**config.mk**
```make
export PLATFORM = asap7
export DESIGN_NAME = q_update_pipe
export DESIGN_NICKNAME = d
export VERILOG_FILES = /design/src/rtl/q_update_pipe.sv
export SDC_FILE = /design/constraint.sdc
export NUM_CORES = 1
export LEC_CHECK = 0
export ABC_AREA = 0
export BUFFER_PORTS_ARGS = -buffer_cell BUFx2_ASAP7_75t_R
export CORE_ASPECT_RATIO = 1.25
export CORE_MARGIN = 1
export CORE_UTILIZATION = 50
export CORNER = BC
export CTS_BUF_LIST = BUFx2_ASAP7_75t_R BUFx4_ASAP7_75t_R BUFx8_ASAP7_75t_R
export DETAILED_ROUTE_END_ITERATION = 12
export PLACE_DENSITY = 0.78
export SLEW_MARGIN = 20
export SYNTH_ARGS = -nofsm -noshare
export SYNTH_HDL_FRONTEND = slang
export SYNTH_SLANG_ARGS = --single-unit
```
**constraint.sdc**
```tcl
# times in ps, capacitances in fF
create_clock -name clk -period 970 [get_ports clk]
set_clock_uncertainty 10 [all_clocks]
set_input_delay 145.5 -clock clk [delete_from_list [all_inputs] [get_ports clk]]
set_output_delay 145.5 -clock clk [all_outputs]
set_load 0.5 [all_outputs]
```
**src/rtl/q_update_pipe.sv**
```systemverilog
// q_update_pipe
// Three-stage fixed-point Q-learning update:
//   q_new = q + ALPHA * (r + GAMMA * maxq - q)
// Data words are two's complement Q(DATA_LENGTH-K_QFACTOR).K_QFACTOR.
// Every add, subtract and multiply saturates. out_sat reports that at
// least one clamp altered a value belonging to this result.
//
// Ports
//   clk           : sole clock, rising edge
//   rst_n         : synchronous active-low reset
//   in_valid      : input sample valid
//   in_ready      : block accepts an input this cycle
//   in_reward     : reward r
//   in_q_cur      : current Q(s,a)
//   in_q_next_max : max over a' of Q(s',a')
//   in_addr       : Q-table address tag, carried alongside the sample
//   out_valid     : result valid
//   out_ready     : downstream accepts the result
//   out_q_new     : updated Q value
//   out_addr      : tag accompanying out_q_new
//   out_sat       : a saturation occurred for this result
//
// Flow control: one global advance enable for the whole pipe. Bubbles
// move with the data and are not squeezed out while stalled.
module q_update_pipe #(
  parameter int DATA_LENGTH = 32,
  parameter int K_QFACTOR   = 16,
  parameter int ADDR_WIDTH  = 8,
  parameter logic [DATA_LENGTH-1:0] ALPHA = 32'h0000_8000,
  parameter logic [DATA_LENGTH-1:0] GAMMA = 32'h0000_E666
) (
  input  logic                   clk,
  input  logic                   rst_n,
  input  logic                   in_valid,
  output logic                   in_ready,
  input  logic [DATA_LENGTH-1:0] in_reward,
  input  logic [DATA_LENGTH-1:0] in_q_cur,
  input  logic [DATA_LENGTH-1:0] in_q_next_max,
  input  logic [ADDR_WIDTH-1:0]  in_addr,
  output logic                   out_valid,
  input  logic                   out_ready,
  output logic [DATA_LENGTH-1:0] out_q_new,
  output logic [ADDR_WIDTH-1:0]  out_addr,
  output logic                   out_sat
);

  localparam int W  = DATA_LENGTH;
  localparam int PW = 2 * DATA_LENGTH;

  // Sign-extend a data word to double width so sums, differences and
  // shifted products can be range-checked before clamping.
  function automatic logic signed [PW-1:0] sext(input logic [W-1:0] a);
    sext = {{W{a[W-1]}}, a};
  endfunction

  // Clamp a double-width value into the data range.
  // Returns {clamped_flag, value}.
  function automatic logic [W:0] satWide(input logic signed [PW-1:0] x);
    logic signed [PW-1:0] hi;
    logic signed [PW-1:0] lo;
    hi = {{(W+1){1'b0}}, {(W-1){1'b1}}};
    lo = {{(W+1){1'b1}}, {(W-1){1'b0}}};
    if (x > hi) begin
      satWide = {1'b1, hi[W-1:0]};
    end else if (x < lo) begin
      satWide = {1'b1, lo[W-1:0]};
    end else begin
      satWide = {1'b0, x[W-1:0]};
    end
  endfunction

  // Fixed-point multiply: full-width product, arithmetic shift (rounds
  // toward minus infinity), then clamp. Returns {clamped_flag, value}.
  function automatic logic [W:0] fxMul(input logic [W-1:0] a, input logic [W-1:0] b);
    logic signed [PW-1:0] p;
    p = sext(a) * sext(b);
    fxMul = satWide(p >>> K_QFACTOR);
  endfunction

  logic                  w_en;
  logic [W:0]            w_gm;
  logic [W:0]            w_t1;
  logic [W:0]            w_d;
  logic [W:0]            w_am;
  logic [W:0]            w_qn;

  logic                  r_s1Valid;
  logic [W-1:0]          r_s1T1;
  logic [W-1:0]          r_s1Q;
  logic [ADDR_WIDTH-1:0] r_s1Addr;
  logic                  r_s1Sat;

  logic                  r_s2Valid;
  logic [W-1:0]          r_s2D;
  logic [W-1:0]          r_s2Q;
  logic [ADDR_WIDTH-1:0] r_s2Addr;
  logic                  r_s2Sat;

  logic                  r_outValid;
  logic [W-1:0]          r_outQ;
  logic [ADDR_WIDTH-1:0] r_outAddr;
  logic                  r_outSat;

  // The pipe only moves when the output slot is empty or being drained,
  // so accepting an input and consuming a result can share a cycle.
  assign w_en     = !r_outValid || out_ready;
  assign in_ready = w_en;

  assign w_gm = fxMul(GAMMA, in_q_next_max);
  assign w_t1 = satWide(sext(in_reward) + sext(w_gm[W-1:0]));
  assign w_d  = satWide(sext(r_s1T1) - sext(r_s1Q));
  assign w_am = fxMul(ALPHA, r_s2D);
  assign w_qn = satWide(sext(r_s2Q) + sext(w_am[W-1:0]));

  // Stage registers. Data is loaded whenever the pipe advances, even for
  // bubbles; only the valid bits say whether a slot holds a real sample.
  always_ff @(posedge clk) begin
    if (!rst_n) begin
      r_s1Valid  <= 1'b0;
      r_s1T1     <= '0;
      r_s1Q      <= '0;
      r_s1Addr   <= '0;
      r_s1Sat    <= 1'b0;
      r_s2Valid  <= 1'b0;
      r_s2D      <= '0;
      r_s2Q      <= '0;
      r_s2Addr   <= '0;
      r_s2Sat    <= 1'b0;
      r_outValid <= 1'b0;
      r_outQ     <= '0;
      r_outAddr  <= '0;
      r_outSat   <= 1'b0;
    end else if (w_en) begin
      r_s1Valid  <= in_valid;
      r_s1T1     <= w_t1[W-1:0];
      r_s1Q      <= in_q_cur;
      r_s1Addr   <= in_addr;
      r_s1Sat    <= w_gm[W] | w_t1[W];
      r_s2Valid  <= r_s1Valid;
      r_s2D      <= w_d[W-1:0];
      r_s2Q      <= r_s1Q;
      r_s2Addr   <= r_s1Addr;
      r_s2Sat    <= r_s1Sat | w_d[W];
      r_outValid <= r_s2Valid;
      r_outQ     <= w_qn[W-1:0];
      r_outAddr  <= r_s2Addr;
      r_outSat   <= r_s2Sat | w_am[W] | w_qn[W];
    end
  end

  assign out_valid = r_outValid;
  assign out_q_new = r_outQ;
  assign out_addr  = r_outAddr;
  assign out_sat   = r_outSat;

endmodule

```
-- After elaboration in Yosys (flattened, before gate mapping)
Cells that the tools add are included.
- register bits after elaboration: 190
- input bits: 108
- logic and storage cells: 44
- $add $sub $neg: 3
- multipliers: 1
- magnitude comparators: 10
- muxes and demuxes: 10
- bitwise gates (word level): 4
- reductions and logical operators: 2
- operators with widths (operator ; count):
    33-bit 2-to-1 mux ; 10
    33-bit by 32-bit > comparator with 1-bit output (second input constant) ; 4
    33-bit by 32-bit less-than comparator with 1-bit output (second input constant) ; 4
    32-bit by 32-bit adder with 33-bit output ; 2
    16-bit by 32-bit multiplier with 48-bit output (first input constant) ; 1
    32-bit by 32-bit subtractor with 33-bit output ; 1
    31-bit by 32-bit > comparator with 1-bit output (second input constant) ; 1
    31-bit by 32-bit less-than comparator with 1-bit output (second input constant) ; 1
    1-bit OR ; 4
    1-bit logical NOT ; 1
    1-bit logical OR ; 1

-- Depth between registers and ports, before layout
Gate-level depths: netlist of run 1.
- depth in word-level cells: 9
- gate-level depth with buffers: 32
- mapped depth without buffers: 29

-- Worst setup path before layout of run 1
Ideal clock, no wire load.
- kind: input to register
- start point: input in_q_next_max[6]
- end point: register r_s1T1[23]
- arrival: 884.2 ps
- path slack: 60.6 ps
- stages on the path: 31
- buffers on the path: 4
- cell sequence: BUFx2 -> INVx1 -> AND2x2 -> XNOR2x2 -> AO21x1 -> FAx1 -> INVx1 -> FAx1 -> FAx1 -> FAx1 -> XOR2x2 -> NAND2x1 -> AO21x1 -> AND2x2 -> MAJx2 -> AO21x1 -> NAND2x1 -> OA211x2 -> OA31x2 -> AO21x1 -> XOR2x2 -> XOR2x2 -> AND4x1 -> AND4x1 -> BUFx6f -> OAI21x1 -> AO32x1 -> BUFx6f -> BUFx6f -> OAI21x1 -> OA211x2
- cells in the longest elaborated chain, start to end: 8
- RTL lines (what ; line ; RTL):
    start: declaration ; 38 ; input logic [DATA_LENGTH-1:0] in_q_next_max,
    16-bit by 32-bit multiplier with 48-bit output * ; 76 ; p = sext(a) * sext(b);
    33-bit by 32-bit less-than comparator with 1-bit output ; 65 ; end else if (x < lo) begin
    33-bit 2-to-1 mux ; 65 ;
    33-bit 2-to-1 mux * ; 63 ; if (x > hi) begin
    32-bit by 32-bit adder with 33-bit output * ; 110 ; assign w_t1 = satWide(sext(in_reward) + sext(w_gm[W-1:0]));
    33-bit by 32-bit less-than comparator with 1-bit output ; 65 ;
    33-bit 2-to-1 mux ; 65 ;
    33-bit 2-to-1 mux * ; 63 ;
    end signal: assignment ; 135 ; r_s1T1 <= w_t1[W-1:0];
    end: declaration ; 88 ; logic [W-1:0] r_s1T1;
Mark *: on every way between the ends. The rest lies on a longest branch, timed or not.
A chain may end at the register's enable or synchronous reset.

-- Worst setup path in the final report of run 1
- start point: input in_q_next_max[8]
- end point: register r_s1T1[0]
The elaborated chain is that of the path after synthesis.

==> run_summary.xml, run 1 <==
<?xml version="1.0" encoding="UTF-8"?>
<metrics>
  <group name="synthesis">
    <metric name="ys_async_sr_fraction" unit="%">0</metric>
    <metric name="synth.top_cell.area_share" unit="%">16.1</metric>
    <metric name="synth-seq-area-share" unit="%">16.1</metric>
    <metric name="yosys_register_bits" unit="">189</metric>
    <metric name="post_synth_inst_count" unit="">2848</metric>
    <metric name="yosys_warnings" unit="">1</metric>
    <metric name="synth_top_area_cell" unit="">DFFHQNx1_ASAP7_75t_R</metric>
    <metric name="yosys_most_used_dff" unit="">DFFHQNx1_ASAP7_75t_R</metric>
    <metric name="synth_fp_nets" unit="">3113</metric>
    <metric name="ys_top_cells_by_area" unit="">DFFHQNx1_ASAP7_75t_R 16%, XNOR2x2_ASAP7_75t_R 12%, FAx1_ASAP7_75t_R 9.3%, OA211x2_ASAP7_75t_R 7.0%, AO21x1_ASAP7_75t_R 5.7%</metric>
    <metric name="netlist_area" unit="um2">343</metric>
    <metric name="synth_area_per_cell" unit="um2">0.120</metric>
    <metric name="post_synth_num_cell_types" unit="">45</metric>
  </group>
  <group name="timing">
    <metric name="final.min_clock_period" unit="ps">913</metric>
    <metric name="setup_tns" unit="ps">0</metric>
    <metric name="post-route-period-util" unit="%">94.1</metric>
    <metric name="number_of_pins_with_negative_max_slew_slack_in_the_final_report" unit="">0</metric>
    <metric name="hold_viol_final" unit="">0</metric>
    <metric name="hold_ws" unit="ps">27.5</metric>
    <metric name="setup-violations-final" unit="">0</metric>
    <metric name="max_freq" unit="MHz">1100</metric>
    <metric name="worst_pin_slew" unit="ps">221</metric>
    <metric name="layout_setup_ws" unit="ps">57.1</metric>
    <metric name="maxSlewHeadroom" unit="%">31.1</metric>
    <metric name="unrepaired_setup_endpoints_after_global_routing" unit="">no</metric>
  </group>
  <group name="floorplanning">
    <metric name="dieHeight" unit="um">31.3</metric>
    <metric name="initial_core_util" unit="%">50.3</metric>
    <metric name="fp.dieArea" unit="um2">795</metric>
    <metric name="die_width" unit="um">25.4</metric>
    <metric name="number_of_top_level_pins" unit="">151</metric>
    <metric name="core" unit="um2">682</metric>
    <metric name="core.rowCount" unit="">108</metric>
  </group>
  <group name="worst_hold_path">
    <metric name="hold_class" unit="">reg2reg</metric>
  </group>
  <group name="global_route">
    <metric name="grt.m4_usage" unit="%">1.65</metric>
    <metric name="grt_most_used_layer" unit="">M3</metric>
    <metric name="use_m2" unit="%">22.5</metric>
    <metric name="grt_pass1_vias" unit="">22300</metric>
    <metric name="grt_overflow_total" unit="">0</metric>
    <metric name="grt_start_max_net_pins" unit="">144</metric>
    <metric name="grt_usage" unit="%">10.5</metric>
    <metric name="use_m3" unit="%">23.8</metric>
    <metric name="grt_first_pass_wirelength" unit="um">11000</metric>
  </group>
  <group name="drt">
    <metric name="detailroute.via_count" unit="">24400</metric>
    <metric name="drtIter0Drc" unit="">704</metric>
    <metric name="avgRoutedWirePerCell" unit="um">2.21</metric>
    <metric name="wirelength" unit="um">6950</metric>
    <metric name="drc_errors" unit="">0</metric>
    <metric name="drt.antenna.violating_nets" unit="">0</metric>
    <metric name="vias_per_cell" unit="">7.75</metric>
    <metric name="drt_pass1_iterations" unit="">6</metric>
  </group>
  <group name="placement">
    <metric name="buffer_ports.inserted" unit="">150</metric>
    <metric name="hpwlAfterDp" unit="um">5790</metric>
    <metric name="post_place_instance_area" unit="um2">353</metric>
    <metric name="dp_worst_setup_slack" unit="ps">11.9</metric>
    <metric name="routability_congestion_estimate_from_global_placement" unit="">0.598</metric>
  </group>
  <group name="final_layout">
    <metric name="filler_cell_count" unit="">3512</metric>
    <metric name="layout-area-overhead-vs-synth" unit="%">4.35</metric>
    <metric name="fraction_of_final_layout_cells_sized_beyond_drive_strength_1" unit="%">43.6</metric>
    <metric name="num-nets-final" unit="">3187</metric>
    <metric name="insertedDiodeCount" unit="">0</metric>
    <metric name="stdcell_area" unit="um2">358</metric>
    <metric name="most_frequent_standard_cell_in_the_layout_excluding_fill_and_tap_cells" unit="">INVx1_ASAP7_75t_R</metric>
    <metric name="layout_common_cells" unit="">421 x INVx1_ASAP7_75t_R, 256 x XNOR2x2_ASAP7_75t_R, 225 x AO21x1_ASAP7_75t_R</metric>
  </group>
  <group name="clock_network">
    <metric name="htreeDepth" unit="">4</metric>
    <metric name="clk_pin_slew_worst_paths" unit="ps">13</metric>
    <metric name="cts_root_buf" unit="">BUFx8_ASAP7_75t_R</metric>
    <metric name="cts_resized" unit="">0</metric>
    <metric name="worst_skew_pair.late_latency" unit="ps">51</metric>
    <metric name="cts_hold_buffers" unit="">0</metric>
    <metric name="clock_tree_from_tritoncts" unit="">built</metric>
    <metric name="tritoncts_buffer_count" unit="">17</metric>
    <metric name="max-clock-path-buffers" unit="">2</metric>
    <metric name="post-cts-setup-buffer-count" unit="">0</metric>
    <metric name="clock_sinks" unit="">189</metric>
  </group>
  <group name="critical_path">
    <metric name="cp.arrival" unit="ps">937</metric>
    <metric name="critical-path-max-stage-delay" unit="ps">67</metric>
    <metric name="worstSetupPathType" unit="">in2reg</metric>
    <metric name="worst_setup_path_start_kind" unit="">input port</metric>
    <metric name="cp_num_buf_inv" unit="">4</metric>
    <metric name="worst_path_dominant_cell_family" unit="">adder cells</metric>
    <metric name="data_required_time_of_the_worst_path" unit="ps">994</metric>
    <metric name="crit_slowest_cell" unit="">FAx1_ASAP7_75t_R</metric>
    <metric name="crit_path_max_fanout" unit="">32</metric>
    <metric name="critical_path.endpoint_type" unit="">flip-flop</metric>
  </group>
  <group name="run">
    <metric name="cap_violations" unit="">0</metric>
  </group>
  <group name="status">
    <metric name="outcome" unit="">complete, no violations</metric>
  </group>
</metrics>
sequential cells by signal, indices dropped and copies added (netlist names), 8 cells and up:
signal / flops
r_s2D: 31
r_s2Addr: 8
r_s1T1: 32
r_s2Q: 32
out_addr: 8
out_q_new: 32
r_s1Q: 32
r_s1Addr: 8
synth_stat cells (10+ instances only):
cell type	n
AND2x2_ASAP7_75t_R	139
OR3x1_ASAP7_75t_R	52
INVx1_ASAP7_75t_R	422
AND4x1_ASAP7_75t_R	34
OR2x2_ASAP7_75t_R	123
FAx1_ASAP7_75t_R	157
AOI21x1_ASAP7_75t_R	26
OA21x2_ASAP7_75t_R	80
OR4x1_ASAP7_75t_R	19
DFFHQNx1_ASAP7_75t_R	189
OA31x2_ASAP7_75t_R	16
OAI21x1_ASAP7_75t_R	39
AO31x2_ASAP7_75t_R	14
OR5x1_ASAP7_75t_R	16
NAND3x1_ASAP7_75t_R	10
XNOR2x2_ASAP7_75t_R	256
AO21x1_ASAP7_75t_R	225
XOR2x2_ASAP7_75t_R	103
MAJx2_ASAP7_75t_R	105
AND5x1_ASAP7_75t_R	16
NAND2x1_ASAP7_75t_R	178
OA211x2_ASAP7_75t_R	206
BUFx2_ASAP7_75t_R	109
AO221x1_ASAP7_75t_R	28
NOR2x1_ASAP7_75t_R	73
AOI221x1_ASAP7_75t_R	23
AND3x1_ASAP7_75t_R	96
AOI211x1_ASAP7_75t_R	19
AO32x1_ASAP7_75t_R	13
through the flow:
step / std cells / util (%)
after global placement: 3119 / 51.8
after global routing: 3151 / 52.5
final: 3151 / 52.5
after detailed placement: 3119 / 51.8
after CTS: 3151 / 52.5
after floorplan: 2848 / -
routing by layer:
metal | up-vias | wire [um]
M2 | 13600 | 2390
M6 | 0 | 0
M7 | - | 0
M1 | 9492 | -
M4 | 115 | 571
M5 | 0 | 226
M3 | 1204 | 3770
final timing paths:
path	start	endpoint	slack (ps)	cells after the start
setup reg to reg	r_s2Q[0]	out_q_new[20]	199	26
setup / recovery	in_q_next_max[8]	r_s1T1[0]	57	28
hold reg to reg	r_s2Valid	out_valid	27	1
hold / removal	r_s2Valid	out_valid	27	1
cell type report:
| cell class | count | area (um2) | share of cell area, % |
|---|---|---|---|
| clock buffer | 25 | 3.97 | 1.11 |
| sequential | 189 | 55.1 | 15.4 |
| timing repair buffer | 177 | 13.5 | 3.77 |
| tap | 216 | 6.30 | 1.76 |
| inverter | 424 | 18.6 | 5.21 |
| multi-input combinational | 2113 | 259 | 72.5 |
| clock inverter | 7 | 0.860 | 0.240 |
kinds of logic (layout without fill, tap and decap cells):
kind of cell | after synthesis | after routing | synth area share (%)
compound gates | 730 | 730 | 25.3
simple gates | 762 | 762 | 20.2
buf+inv | 546 | 633 | 8.27
xor+xnor | 359 | 359 | 16.8
fa+ha+maj | 262 | 262 | 13.4
flops | 189 | 189 | 16.1
worst register-to-register path, stage by stage (launching register included):
cell and delay (ps):
DFFHQNx1_ASAP7_75t_R 45, OR2x2_ASAP7_75t_R 22, FAx1_ASAP7_75t_R 25, FAx1_ASAP7_75t_R 29
MAJx2_ASAP7_75t_R 27, MAJx2_ASAP7_75t_R 21, OA211x2_ASAP7_75t_R 26, OA31x2_ASAP7_75t_R 20
OA222x2_ASAP7_75t_R 23, OA222x2_ASAP7_75t_R 23, OR5x1_ASAP7_75t_R 35, AO221x1_ASAP7_75t_R 28
AND4x1_ASAP7_75t_R 15, OR3x1_ASAP7_75t_R 27, MAJx2_ASAP7_75t_R 24, MAJx2_ASAP7_75t_R 22
OA222x2_ASAP7_75t_R 22, AO21x1_ASAP7_75t_R 21, MAJx2_ASAP7_75t_R 23, MAJx2_ASAP7_75t_R 22
OA21x2_ASAP7_75t_R 15, AO22x1_ASAP7_75t_R 18, AO21x1_ASAP7_75t_R 19, FAx1_ASAP7_75t_R 61
AO21x1_ASAP7_75t_R 72, AO21x1_ASAP7_75t_R 47, OA211x2_ASAP7_75t_R 26
Power of run 1 is left out: the tool's default activity adds up to more than one toggle a clock period on the data nets, which glitch-free logic cannot reach.
==> run 2, diff against run 1 <==
Settings changed: BUFFER_PORTS_ARGS -buffer_cell BUFx2_ASAP7_75t_R to -buffer_cell BUFx4_ASAP7_75t_R, CAP_MARGIN set to 20, PLACE_DENSITY 0.78 to unset, PLACE_DENSITY_LB_ADDON set to 0.3.
==> run 2 against run 1 <==
Final area up 1.2%; global-route usage rose by 0.34 points; setup slack gained 1.7 ps; register-to-register slack improved by 3 ps; critical endpoint unchanged.
==> run_summary.xml, run 2 (same netlist as run 1, synthesis figures left out) <==
<?xml version="1.0" encoding="UTF-8"?>
<metrics>
  <group name="status">
    <metric name="outcome" unit="">complete, no violations</metric>
  </group>
  <group name="drt">
    <metric name="drt_pass1_iterations" unit="">4</metric>
    <metric name="wirelength" unit="um">7210</metric>
    <metric name="drt.antenna.violating_nets" unit="">0</metric>
    <metric name="drtIter0Drc" unit="">714</metric>
    <metric name="m4_wirelength" unit="um">471</metric>
    <metric name="m3_length" unit="um">4110</metric>
    <metric name="avgRoutedWirePerCell" unit="um">2.29</metric>
    <metric name="highest_layer" unit="">M5</metric>
    <metric name="vias_per_cell" unit="">7.86</metric>
    <metric name="wl_m2" unit="um">2400</metric>
    <metric name="detailroute.via_count" unit="">24700</metric>
    <metric name="drc_errors" unit="">0</metric>
  </group>
  <group name="final_layout">
    <metric name="insertedDiodeCount" unit="">0</metric>
    <metric name="layout-area-overhead-vs-synth" unit="%">5.59</metric>
    <metric name="num-nets-final" unit="">3184</metric>
    <metric name="most_frequent_standard_cell_in_the_layout_excluding_fill_and_tap_cells" unit="">INVx1_ASAP7_75t_R</metric>
    <metric name="layout_common_cells" unit="">421 x INVx1_ASAP7_75t_R, 256 x XNOR2x2_ASAP7_75t_R, 225 x AO21x1_ASAP7_75t_R</metric>
    <metric name="fraction_of_final_layout_cells_sized_beyond_drive_strength_1" unit="%">43.5</metric>
  </group>
  <group name="critical_path">
    <metric name="crit_slowest_cell" unit="">FAx1_ASAP7_75t_R</metric>
    <metric name="data_required_time_of_the_worst_path" unit="ps">994</metric>
    <metric name="worst_r2r_startpoint" unit="">r_s2Q[0]</metric>
    <metric name="crit_path_max_fanout" unit="">32</metric>
    <metric name="worst_setup_path_start_kind" unit="">input port</metric>
    <metric name="critPathLaunch" unit="">in_q_next_max[8]</metric>
    <metric name="worstSetupPathType" unit="">in2reg</metric>
    <metric name="critical-path-max-stage-delay" unit="ps">68</metric>
    <metric name="cp.arrival" unit="ps">936</metric>
    <metric name="critical_path.endpoint_type" unit="">flip-flop</metric>
  </group>
  <group name="clock_network">
    <metric name="cts_root_buf" unit="">BUFx8_ASAP7_75t_R</metric>
    <metric name="max-clock-path-buffers" unit="">2</metric>
    <metric name="cts_hold_buffers" unit="">0</metric>
    <metric name="clock_sinks" unit="">189</metric>
    <metric name="post-cts-setup-buffer-count" unit="">0</metric>
    <metric name="tritoncts_buffer_count" unit="">17</metric>
    <metric name="htreeDepth" unit="">4</metric>
    <metric name="clock_tree_from_tritoncts" unit="">built</metric>
    <metric name="cts_resized" unit="">0</metric>
    <metric name="worst_skew_pair.late_latency" unit="ps">51</metric>
    <metric name="clk_pin_slew_worst_paths" unit="ps">14</metric>
  </group>
  <group name="worst_hold_path">
    <metric name="min-delay-start" unit="">r_s2Valid</metric>
    <metric name="hold_class" unit="">reg2reg</metric>
  </group>
  <group name="timing">
    <metric name="setup-violations-final" unit="">0</metric>
    <metric name="max_freq" unit="MHz">1100</metric>
    <metric name="setup_tns" unit="ps">0</metric>
    <metric name="hold_viol_final" unit="">0</metric>
    <metric name="post-route-period-util" unit="%">93.9</metric>
    <metric name="unrepaired_setup_endpoints_after_global_routing" unit="">no</metric>
    <metric name="number_of_pins_with_negative_max_slew_slack_in_the_final_report" unit="">0</metric>
    <metric name="final.min_clock_period" unit="ps">911</metric>
    <metric name="hold_ws" unit="ps">30.1</metric>
    <metric name="maxSlewHeadroom" unit="%">35.4</metric>
    <metric name="layout_setup_ws" unit="ps">58.8</metric>
    <metric name="worst_pin_slew" unit="ps">207</metric>
  </group>
  <group name="global_route">
    <metric name="grt_first_pass_wirelength" unit="um">11400</metric>
    <metric name="grt_overflow_total" unit="">0</metric>
    <metric name="grt_pass1_vias" unit="">23000</metric>
    <metric name="grt_usage" unit="%">10.8</metric>
    <metric name="grt_start_max_net_pins" unit="">172</metric>
  </group>
  <group name="placement">
    <metric name="dp_worst_setup_slack" unit="ps">17.3</metric>
    <metric name="buffer_ports.inserted" unit="">150</metric>
    <metric name="hpwlAfterDp" unit="um">6070</metric>
    <metric name="routability_congestion_estimate_from_global_placement" unit="">0.606</metric>
  </group>
  <group name="floorplanning">
    <metric name="fp.dieArea" unit="um2">795</metric>
    <metric name="core.rowCount" unit="">108</metric>
    <metric name="initial_core_util" unit="%">50.3</metric>
    <metric name="dieHeight" unit="um">31.3</metric>
    <metric name="core" unit="um2">682</metric>
    <metric name="number_of_top_level_pins" unit="">151</metric>
    <metric name="die_width" unit="um">25.4</metric>
  </group>
  <group name="run">
    <metric name="cap_violations" unit="">0</metric>
  </group>
</metrics>
run 2: through the flow:
| stage | util [%] | instances | area [um2] |
|---|---|---|---|
| global route | 53.1 | 3147 | 362 |
| global placement | 52.3 | 3114 | 357 |
| detailed placement | 52.3 | 3114 | 357 |
| CTS | 53.0 | 3145 | 361 |
| finish | 53.1 | 3147 | 362 |
| floorplan | - | 2848 | 343 |
run 2: area by class of cell:
| class | count | area (um2) |
|---|---|---|
| Fill cell | 3443 | 320 |
| Multi-Input combinational cell | 2113 | 259 |
| Sequential cell | 189 | 55.1 |
| Inverter | 424 | 18.6 |
| Timing Repair Buffer | 174 | 18.0 |
| Tap cell | 216 | 6.30 |
| Clock buffer | 23 | 3.82 |
| Clock inverter | 8 | 0.714 |
run 2: path summary, 6_finish.rpt:
kind,slack (ps),depth (start not counted),endpoint
hold / removal,30,1,out_valid
setup reg to reg,202,26,out_q_new[19]
setup / recovery,59,28,r_s1T1[0]
hold reg to reg,30,1,out_valid
run 2: worst max-delay path: cells and delay by family:
kind,cells,cell delay [ps]
AO/OA/AOI/OAI,10,204
XOR/XNOR,4,136
adder cells (fa/ha/maj),5,231
buffers and inverters,4,81
AND/OR/NAND/NOR,5,116
run 2: metal layers:
metal	vias up	GRT usage, %
M1	9480	-
M2	13900	21.8
M3	1191	26.0
M4	161	1.40
M5	0	2.55
M6	0	0
M7	-	0
Power of run 2 is left out for the same reason.
